<file path="src/rtl/io_bamse.sv">
// Memory-mapped GPIO for the Pacoblaze bus: port A input with interrupt-on-change, port B input, port C output.
// Define IO_BAMSE_IOC_EN to build the port A interrupt-on-change logic; without it interrupt is tied low.
module io_bamse #(
    parameter int         PORTA_IN_WIDTH     = 3,
    parameter int         PORTB_IN_WIDTH     = 8,
    parameter int         PORTC_OUT_WIDTH    = 8,
    parameter logic [7:0] PORTA_IN           = 8'h01,
    parameter logic [7:0] PORTB_IN           = 8'h02,
    parameter logic [7:0] PORTC_OUT          = 8'h03,
    parameter logic [7:0] PORTA_IOC_POS_CONF = 8'h04,
    parameter logic [7:0] PORTA_IOC_NEG_CONF = 8'h05
) (
    input  logic                       clk,
    input  logic                       rst,
    input  logic [PORTA_IN_WIDTH-1:0]  PortA,
    input  logic [PORTB_IN_WIDTH-1:0]  PortB,
    output logic [PORTC_OUT_WIDTH-1:0] PortC,
    input  logic [7:0]                 port_id,
    input  logic [7:0]                 port_in,
    output logic [7:0]                 port_out,
    input  logic                       wen,
    input  logic                       ren,
    output logic                       interrupt
);

    logic [PORTA_IN_WIDTH-1:0] porta_meta;
    logic [PORTA_IN_WIDTH-1:0] porta_sync;
    logic [PORTB_IN_WIDTH-1:0] portb_meta;
    logic [PORTB_IN_WIDTH-1:0] portb_sync;

    // Both input ports are asynchronous to clk and get a two-flop synchronizer.
    always_ff @(posedge clk) begin
        if (rst) begin
            porta_meta <= '0;
            porta_sync <= '0;
            portb_meta <= '0;
            portb_sync <= '0;
            PortC      <= '0;
        end else begin
            porta_meta <= PortA;
            porta_sync <= porta_meta;
            portb_meta <= PortB;
            portb_sync <= portb_meta;
            if (wen && (port_id == PORTC_OUT))
                PortC <= port_in[PORTC_OUT_WIDTH-1:0];
        end
    end

`ifdef IO_BAMSE_IOC_EN
    logic [PORTA_IN_WIDTH-1:0] porta_prev;
    logic [PORTA_IN_WIDTH-1:0] pos_mask;
    logic [PORTA_IN_WIDTH-1:0] neg_mask;
    logic [PORTA_IN_WIDTH-1:0] ioc_flags;
    logic [PORTA_IN_WIDTH-1:0] ioc_events;
    logic [PORTA_IN_WIDTH-1:0] flags_next;
    logic                      flag_clear;

    assign ioc_events = (porta_sync & ~porta_prev & pos_mask)
                      | (~porta_sync & porta_prev & neg_mask);
    assign flag_clear = ren && (port_id == PORTA_IN);
    // A new event on the same edge as the clearing read wins over the clear.
    assign flags_next = (flag_clear ? '0 : ioc_flags) | ioc_events;

    always_ff @(posedge clk) begin
        if (rst) begin
            porta_prev <= '0;
            pos_mask   <= '0;
            neg_mask   <= '0;
            ioc_flags  <= '0;
            interrupt  <= 1'b0;
        end else begin
            porta_prev <= porta_sync;
            ioc_flags  <= flags_next;
            interrupt  <= |flags_next;
            if (wen && (port_id == PORTA_IOC_POS_CONF))
                pos_mask <= port_in[PORTA_IN_WIDTH-1:0];
            if (wen && (port_id == PORTA_IOC_NEG_CONF))
                neg_mask <= port_in[PORTA_IN_WIDTH-1:0];
        end
    end
`else
    logic unused_ren;
    assign unused_ren = ren;
    assign interrupt  = 1'b0;
`endif

    always_comb begin
        port_out = 8'h00;
        case (port_id)
            PORTA_IN: begin
                port_out[PORTA_IN_WIDTH-1:0] = porta_sync;
`ifdef IO_BAMSE_IOC_EN
                port_out[PORTA_IN_WIDTH+3:4] = ioc_flags;
`endif
            end
            PORTB_IN:  port_out[PORTB_IN_WIDTH-1:0]  = portb_sync;
            PORTC_OUT: port_out[PORTC_OUT_WIDTH-1:0] = PortC;
`ifdef IO_BAMSE_IOC_EN
            PORTA_IOC_POS_CONF: port_out[PORTA_IN_WIDTH-1:0] = pos_mask;
            PORTA_IOC_NEG_CONF: port_out[PORTA_IN_WIDTH-1:0] = neg_mask;
`endif
            default: ;
        endcase
    end

endmodule

</file>
<file path="config.mk">
export PLATFORM = ihp-sg13g2
export DESIGN_NAME = io_bamse
export DESIGN_NICKNAME = d
export VERILOG_FILES = /design/src/rtl/io_bamse.sv
export SDC_FILE = /design/constraint.sdc
export NUM_CORES = 1
export LEC_CHECK = 0
export ABC_AREA = 1
export BUFFER_PORTS_ARGS = -buffer_cell sg13g2_buf_2
export CAP_MARGIN = 0
export CORE_MARGIN = 30
export CORE_UTILIZATION = 45
export CTS_CLUSTER_DIAMETER = 120
export DETAILED_ROUTE_END_ITERATION = 6
export MAX_ROUTING_LAYER = Metal4
export PLACE_DENSITY = 0.83
export SLEW_MARGIN = 20
export SYNTH_ARGS = -nofsm -noshare
export SYNTH_HDL_FRONTEND = slang
export SYNTH_SLANG_ARGS = --single-unit
</file>
<file path="constraint.sdc">
create_clock -name clk -period 0.8 [get_ports clk]
set_input_delay 0.08 -clock clk [delete_from_list [all_inputs] [get_ports clk]]
set_output_delay 0.08 -clock clk [all_outputs]
set_load 0.005 [all_outputs]
</file>
==> run metrics, run 1 <==
unrepaired setup endpoints after global routing=yes; vias=982; dominant synthesized flop cell=dfrbpq_1; max-fanout violation count=0; Total GRT Usage=0.0505; Max clock buf depth=2; # IOs=48; DR pass1 iterations=4; Avg Inst Size Synth=17.1 um^2; vias in the first global route=969; Crit path arrival time=750 ps; top cells by count, synth=30 x dfrbpq_1, 26 x nor2b_1, 25 x nand2_1, 15 x inv_1, 15 x nand3_1; maximum clock rate=1210 MHz; die height=133 um; synth unique cells=18; most common cell in the synthesized netlist=dfrbpq_1; Nets=269; die area=17700 um^2; maximum vdd drop=9.74 mV; crit path capture type=output port; Pwr Density=886 nW/um^2; Avg Vias per Cell=4.13; fin worst setup slack=-27.9 ps; grt ovf=0; Power Total=3010 uW; final cell count without fillers=238; worst skew pair latency=210 ps; total clock buffers created by CTS=9; WL final=4500 um; Place WS=-121 ps; Pleak=0.134 uW; ANT nets after route=0; Iter 0 DRT Violations=13; max-cap check violation count=0; diode count=0; Worst Hold Margin=16.5 ps; register area share after synthesis=0.613; Setup Viol. Count Final=8; worst-path fanout max=8; cell taking the most area after synthesis=dfrbpq_1; Well Taps=0; first-pass GRT wire length=6500 um; synthesis-stage register bit count=30; Buffers on Ports=45; area of the core=5210 um^2; synth top area cells=dfrbpq_1 61%, nor2b_1 9.8%, nand2_1 7.6%, nand3_1 5.7%, inv_1 3.4%; std cell rows=19; hold crit path type=input port to flip-flop; share of the synthesized area in the top cell type=0.613; initial antenna violation count=0; DR WL Metal3=1630 um; Initial Utilization=0.460; post-layout minimum cycle time=828 ps; # clock sinks=30; failing checks=negative setup slack; fin area=3390 um^2; Area after DPL=3040 um^2; clock skew=4.30 ps; drc violations=0; Tcrit/Tclk final=1.03; DR WL/cell=18.9 um; Hold Fails Final Rpt=0; largest net degree at the start of global routing=9; R2R setup slack=270 ps; critical path required time=720 ps; max layer used=Metal4; mapped cell area=2400 um^2; clk slew on worst S/H paths=40 ps; Metal2 WL=2850 um; die width=133 um; Setup CP Type=input port to output port; CTS tree=done; Area Overhead vs Synth=41.6%; max-slew violation count=0; Synth Instances=140; DPL Wire Length=3590 um; slew margin rel.=0.936; clock root cell=buf_4; Startpoint Class=input port; actual slew at the worst max-slew pin=161 ps; number of H-tree levels=3; global placer's final weighted congestion=0.629; Metal4 Routed Length=26 um; fraction of layout cells with a size suffix above 1=0.324; number of synthesis warnings=1; outcome=complete, but fails checks; dpl cells=217
state kept, by name, indices dropped and copies added (netlist names):
register	count
PortC	8
porta_meta	3
porta_sync	3
portb_meta	8
portb_sync	8
metrics by stage:
step / util / setup TNS [ps]
2_1_floorplan: - / 0
3_3_place_gp: 0.584 / -908
3_5_place_dp: 0.584 / -1240
4_1_cts: 0.628 / -87.6
5_1_grt: 0.652 / -805
6_report: 0.652 / -137
final timing paths:
kind | start | end | depth (start not counted)
setup / recovery | port_id[6] | port_out[3] | 8
hold / removal | PortB[2] | portb_meta[2] | 2
setup reg to reg | PortC[1] | PortC[1] | 2
hold reg to reg | porta_meta[1] | porta_sync[1] | 1
worst max-delay path, stage by stage:
cell and delay, ps:
buf_8 60, nor2_2 60, nand3_1 130, nor2b_1 120, buf_8 120, nand2_2 40, o21ai_1 40, buf_2 110
cell families (layout without fill, tap and decap cells):
| kind of cell | Yosys count | in the layout | share of synthesized area |
|---|---|---|---|
| other cells | 2 | 31 | 0.00606 |
| flops | 30 | 30 | 0.613 |
| buf+inv | 22 | 91 | 0.0621 |
| simple gates | 81 | 81 | 0.300 |
| compound gates | 5 | 5 | 0.0189 |
per-layer routing:
| metal | vias up | global-route usage |
|---|---|---|
| Metal2 | 361 | 0.104 |
| Metal3 | 8 | 0.0485 |
| Metal4 | 0 | 0 |
| Metal5 | - | - |
| Metal1 | 613 | - |
cell type report:
| type | count | area (um^2) |
|---|---|---|
| timing repair buffer | 64 | 668 |
| multi-input combinational | 86 | 800 |
| tie | 31 | 225 |
| fill | 269 | 1810 |
| sequential | 30 | 1470 |
| clock buffer | 9 | 131 |
| inverter | 16 | 90.7 |
| clock inverter | 2 | 10.9 |
where the power goes:
part           internal (uW)  switching [uW]
clock network            417             336
logic                    102            66.0
registers               2080            7.69
total                   2600             410
cells in the final DEF, fill, tap and decap left out, types with 5 or more instances in the layout:
| master | n |
|---|---|
| buf_1 | 12 |
| buf_2 | 42 |
| buf_4 | 9 |
| buf_8 | 5 |
| dfrbpq_1 | 30 |
| dlygate4sd3_1 | 5 |
| inv_1 | 16 |
| nand2_1 | 17 |
| nand2_2 | 9 |
| nand3_1 | 15 |
| nor2b_1 | 26 |
| nor2b_2 | 6 |
| o21ai_1 | 5 |
| tiehi | 30 |
repair_timing:
| item | 4_1_cts | 5_1_grt |
|---|---|---|
| pin swaps | 4 | 4 |
| setup endpoints to repair | 8 | 16 |
| endpoints found under the hold margin | 0 | 5 |
| setup buffers | 4 | 2 |
| hold buffers | 0 | 5 |
| gates resized for setup | 11 | 4 |
(Power assumes the default switching activity.)
==> run 2, diff against run 1 <==
Settings changed: PLACE_DENSITY 0.83 to 0.86.
==> run metrics, run 2 (same netlist as run 1, synthesis figures left out) <==
Setup Viol. Count Final=6 (-2); grt ovf=0 (unchanged); outcome=complete, but fails checks; Hold Fails Final Rpt=0 (unchanged); unrepaired setup endpoints after global routing=yes; DR pass1 iterations=4 (unchanged); Hold Startpoint=PortB[0]; diode count=0 (unchanged); r2r startpoint=PortC[1]; worst skew pair latency=210 ps (about the same); worst-path fanout max=8 (unchanged); Multi-input gate area=789 um^2 (-1.4%); die height=133 um (unchanged); commonest non-fill, non-tap cells in the layout=44 x buf_2, 30 x dfrbpq_1, 30 x tiehi; critical path required time=720 ps (about the same); WL final=4720 um (+4.9%); Area Overhead vs Synth=42.7%; slew margin rel.=0.941 (+0.00532); global placer's final weighted congestion=0.618 (-1.8%); Crit path arrival time=740 ps (about the same); clk slew on worst S/H paths=30 ps (about the same); DR WL/cell=19.6 um (+3.6%); largest net degree at the start of global routing=9 (unchanged); fin area=3420 um^2 (+0.75%); Tcrit/Tclk final=1.02 (-0.0147); actual slew at the worst max-slew pin=148 ps (-13.3 ps); clock skew=1.37 ps (-2.94 ps); Storage cell area=1470 um^2 (unchanged); vias in the first global route=994 (+2.6%); max-cap check violation count=0 (unchanged); maximum vdd drop=9.70 mV (-0.48%); Well Taps=0 (unchanged); maximum clock rate=1230 MHz (+1.4%); Max clock buf depth=2 (unchanged); R2R depth=2 (unchanged); hold crit path type=input port to flip-flop; Hold Crit Depth=2 (unchanged); std cell rows=19 (unchanged); Pleak=0.132 uW (-1.3%); max-fanout violation count=0 (unchanged); die area=17700 um^2 (unchanged); most common cell after layout, fill and taps aside=buf_2; first-pass GRT wire length=6900 um (+6.2%); Fill cells=272 (+1.1%); die width=133 um (unchanged); fin worst setup slack=-16.2 ps (+11.8 ps); clock root cell=buf_4; Total GRT Usage=0.0532 (+0.00268); Startpoint Class=input port; # IOs=48 (unchanged); total clock buffers created by CTS=9 (unchanged); number of H-tree levels=3 (unchanged); initial antenna violation count=0 (unchanged); crit path capture type=output port; R2R Path End=PortC[1]; Iter 0 DRT Violations=32 (+19); CTS tree=done; # clock sinks=30 (unchanged); max-slew violation count=0 (unchanged); ANT nets after route=0 (unchanged); Power Total=3000 uW (-0.11%); Buffers on Ports=45 (unchanged); biggest regs=PortC (8), portb_meta (8), portb_sync (8); failing checks=negative setup slack; Avg Vias per Cell=4.14 (+0.36%); Hold Path Sink=portb_meta[0]; Area after DPL=3040 um^2 (about the same); R2R setup slack=300 ps (+30 ps); fraction of layout cells with a size suffix above 1=0.311 (-0.0123); drc violations=0 (unchanged); Initial Utilization=0.460 (unchanged); Nets=272 (+1.1%); post-layout minimum cycle time=816 ps (-11.8 ps); Setup CP Type=input port to output port; DPL Wire Length=3860 um (+7.7%); Pwr Density=879 nW/um^2 (-0.86%); area of the core=5210 um^2 (unchanged); vias=998 (+1.6%)
run 2: area by class of cell:
type | count | share of cell area
sequential | 30 | 0.430
clock buffer | 9 | 0.0382
multi-input combinational | 86 | 0.231
inverter | 16 | 0.0265
timing repair buffer | 67 | 0.206
tie | 31 | 0.0658
clock inverter | 2 | 0.00318
run 2: worst max-delay path, cell delays in order:
cell and delay, ps:
buf_2 60, nor3_1 120, nor2b_1 130, buf_4 130, nand2_2 50, o21ai_1 50
buf_2 110
run 2: what timing repair did:
action | in CTS | in global routing
endpoints found under the setup margin | 8 | 16
hold buffers | 1 | 8
pin swaps | 2 | 3
setup buffers | 4 | 0
hold endpoints to repair | 1 | 8
gates resized for setup | 8 | 6
run 2: how the worst max path moves through the flow:
stage,from,to,slack [ps],cells after the start
after floorplan,port_id[2],PortC[0],50,5
after global placement,port_id[7],PortC[0],-70,7
after detailed placement,port_id[7],PortC[1],-120,7
after CTS,port_id[7],port_out[3],-20,7
after global routing,port_id[2],port_out[3],-120,7
final,port_id[2],port_out[3],-20,7
run 2: layer usage:
| layer | global-route usage | wire [um] | vias to the layer above |
|---|---|---|---|
| Metal5 | - | 0 | - |
| Metal4 | 0 | 80 | 0 |
| Metal3 | 0.0497 | 1650 | 9 |
| Metal2 | 0.111 | 2990 | 372 |
| Metal1 | - | - | 617 |
run 2: power by group:
| group | switching, uW | internal, uW |
|---|---|---|
| sequential | 7.39 | 2080 |
| clock | 326 | 417 |
| combinational | 69.2 | 106 |
| total | 403 | 2600 |
run 2: per-stage QoR:
| step | worst slack [ps] | hold WS, ps | std cells | TNS [ps] | util |
|---|---|---|---|---|---|
| after floorplan | 51.8 | 170 | 169 | 0 | - |
| final | -16.2 | 18.9 | 241 | -35.3 | 0.657 |
| after CTS | -20.4 | 0.774 | 234 | -90.9 | 0.627 |
| after global placement | -74.6 | 233 | 218 | -876 | 0.583 |
| after global routing | -122 | 2.75 | 241 | -878 | 0.657 |
| after detailed placement | -117 | 234 | 218 | -1310 | 0.583 |
==> run 3, diff against run 2 <==
Settings changed: PLACE_DENSITY 0.86 to 0.83.
Clock period 0.8 ns to 1 ns, I/O delays scaled along.
==> run metrics, run 3 (same netlist as run 1, synthesis figures left out) <==
Avg Vias per Cell=4.29 (+3.5%); total clock buffers created by CTS=9 (unchanged); ANT nets after route=0 (unchanged); area of the core=5210 um^2 (unchanged); worst skew pair latency=210 ps (about the same); r2r startpoint=PortC[6]; vias in the first global route=995 (+0.10%); Hold Startpoint=rst; Setup CP Type=input port to output port; Max clock buf depth=2 (unchanged); Tcrit/Tclk final=0.881; Nets=258 (-5.1%); Hold Fails Final Rpt=0 (unchanged); biggest regs=PortC (8), portb_meta (8), portb_sync (8); die width=133 um (unchanged); Crit path arrival time=780 ps (+40 ps); Iter 0 DRT Violations=23 (-28%); R2R Path End=PortC[6]; Final Core Density=0.608 (-0.0491); number of H-tree levels=3 (unchanged); grt ovf=0 (unchanged); Setup Fix Bufs, Post-CTS=0 (-4); clock root cell=buf_4; Fill cells=282 (+3.7%); max-slew violation count=0 (unchanged); Metal4 Routed Length=187 um (+130%); Buffers on Ports=45 (unchanged); DPL Wire Length=3640 um (-5.8%); Initial Utilization=0.460 (unchanged); drc violations=0 (unchanged); hold crit path type=input port to flip-flop; DR pass1 iterations=4 (unchanged); WL final=4430 um (-6.2%); R2R depth=3 (+1); outcome=finished clean; Pwr Density=753 nW/um^2 (-14%); max-fanout violation count=0 (unchanged); fraction of layout cells with a size suffix above 1=0.300 (-0.0116); initial antenna violation count=0 (unchanged); clk slew on worst S/H paths=40 ps (about the same); crit path capture type=output port; Hold Path Sink=portb_sync[6]; most common cell after layout, fill and taps aside=buf_2; max-cap check violation count=0 (unchanged); worst-path fanout max=5 (-3); std cell rows=19 (unchanged); actual slew at the worst max-slew pin=156 ps (+8.07 ps); CTS tree=done; slew margin rel.=0.938 (-0.00322); Setup TNS Final=0 ps (+35.3 ps); commonest non-fill, non-tap cells in the layout=47 x buf_2, 30 x dfrbpq_1, 30 x tiehi; first-pass GRT wire length=6620 um (-4.2%); Hold Crit Depth=2 (unchanged); Well Taps=0 (unchanged); # clock sinks=30 (unchanged); largest net degree at the start of global routing=9 (unchanged); unrepaired setup endpoints after global routing=no; maximum clock rate=1140 MHz; Area Overhead vs Synth=32.0%; Startpoint Class=input port; die height=133 um (unchanged); clock skew=3.97 ps (+2.60 ps); Pleak=0.144 uW (+9.0%); Total GRT Usage=0.0506 (-0.00261); Setup Viol. Count Final=0 (-6); die area=17700 um^2 (unchanged); maximum vdd drop=15.2 mV (+57%); vias=973 (-2.5%); critical path required time=900 ps (+180 ps); diode count=0 (unchanged); Metal2 WL=2630 um (-12%); post-layout minimum cycle time=881 ps; global placer's final weighted congestion=0.626 (+1.3%); R2R setup slack=490 ps (+190 ps); DR WL Metal3=1620 um (-1.8%); DR WL/cell=19.5 um (-0.40%); # IOs=48 (unchanged)
run 3: timing repair:
item	CTS	global route
hold buffers	0	0
gates resized for setup	0	3
setup endpoints to repair	0	8
run 3: where the power goes:
group / switching, uW / internal [uW]
logic: 50.3 / 58.8
clock network: 271 / 334
registers: 5.21 / 1660
total: 326 / 2060
run 3: critical path: stages:
cell and delay, ps:
buf_2 60, nor2_2 60, nand3_1 120, nor2b_2 140
buf_1 110, nand2_1 50, nand3_1 50, buf_2 90
run 3: cell type report:
type | instances | area, um^2 | share of cell area
Clock buffer | 9 | 131 | 0.0413
Multi-Input combinational cell | 86 | 767 | 0.243
Sequential cell | 30 | 1470 | 0.464
Clock inverter | 2 | 10.9 | 0.00344
Tie cell | 31 | 225 | 0.0711
Timing Repair Buffer | 53 | 470 | 0.149
Inverter | 16 | 90.7 | 0.0287
run 3: how the worst max path moves through the flow:
| stage | start | end | slack (ps) |
|---|---|---|---|
| after floorplan | port_id[2] | PortC[0] | 230 |
| after global placement | port_id[7] | port_out[4] | 80 |
| after detailed placement | port_id[7] | PortC[6] | 70 |
| after CTS | port_id[7] | port_out[3] | 70 |
| after global routing | port_id[7] | port_out[4] | 20 |
| final | port_id[7] | port_out[2] | 120 |
run 3: metrics by stage:
| step | setup slack [ps] | area, um^2 | total power [uW] | hold slack (ps) | cells |
|---|---|---|---|---|---|
| after global placement | 80.0 | 3020 | 1790 | 248 | 216 |
| after CTS | 71.2 | 3160 | 2400 | 26.3 | 227 |
| after floorplan | 232 | 2610 | 1740 | 190 | 169 |
| after detailed placement | 66.9 | 3020 | 1790 | 248 | 216 |
| final | 119 | 3160 | 2380 | 30.9 | 227 |
| after global routing | 16.7 | 3160 | 2460 | 17.8 | 227 |
run 3: routing by layer:
metal / part of all wire / vias to the layer above / global-route usage
Metal5: 0 / - / -
Metal4: 0.042 / 0 / 0.00182
Metal3: 0.37 / 15 / 0.0483
Metal2: 0.59 / 366 / 0.102
Metal1: - / 592 / -
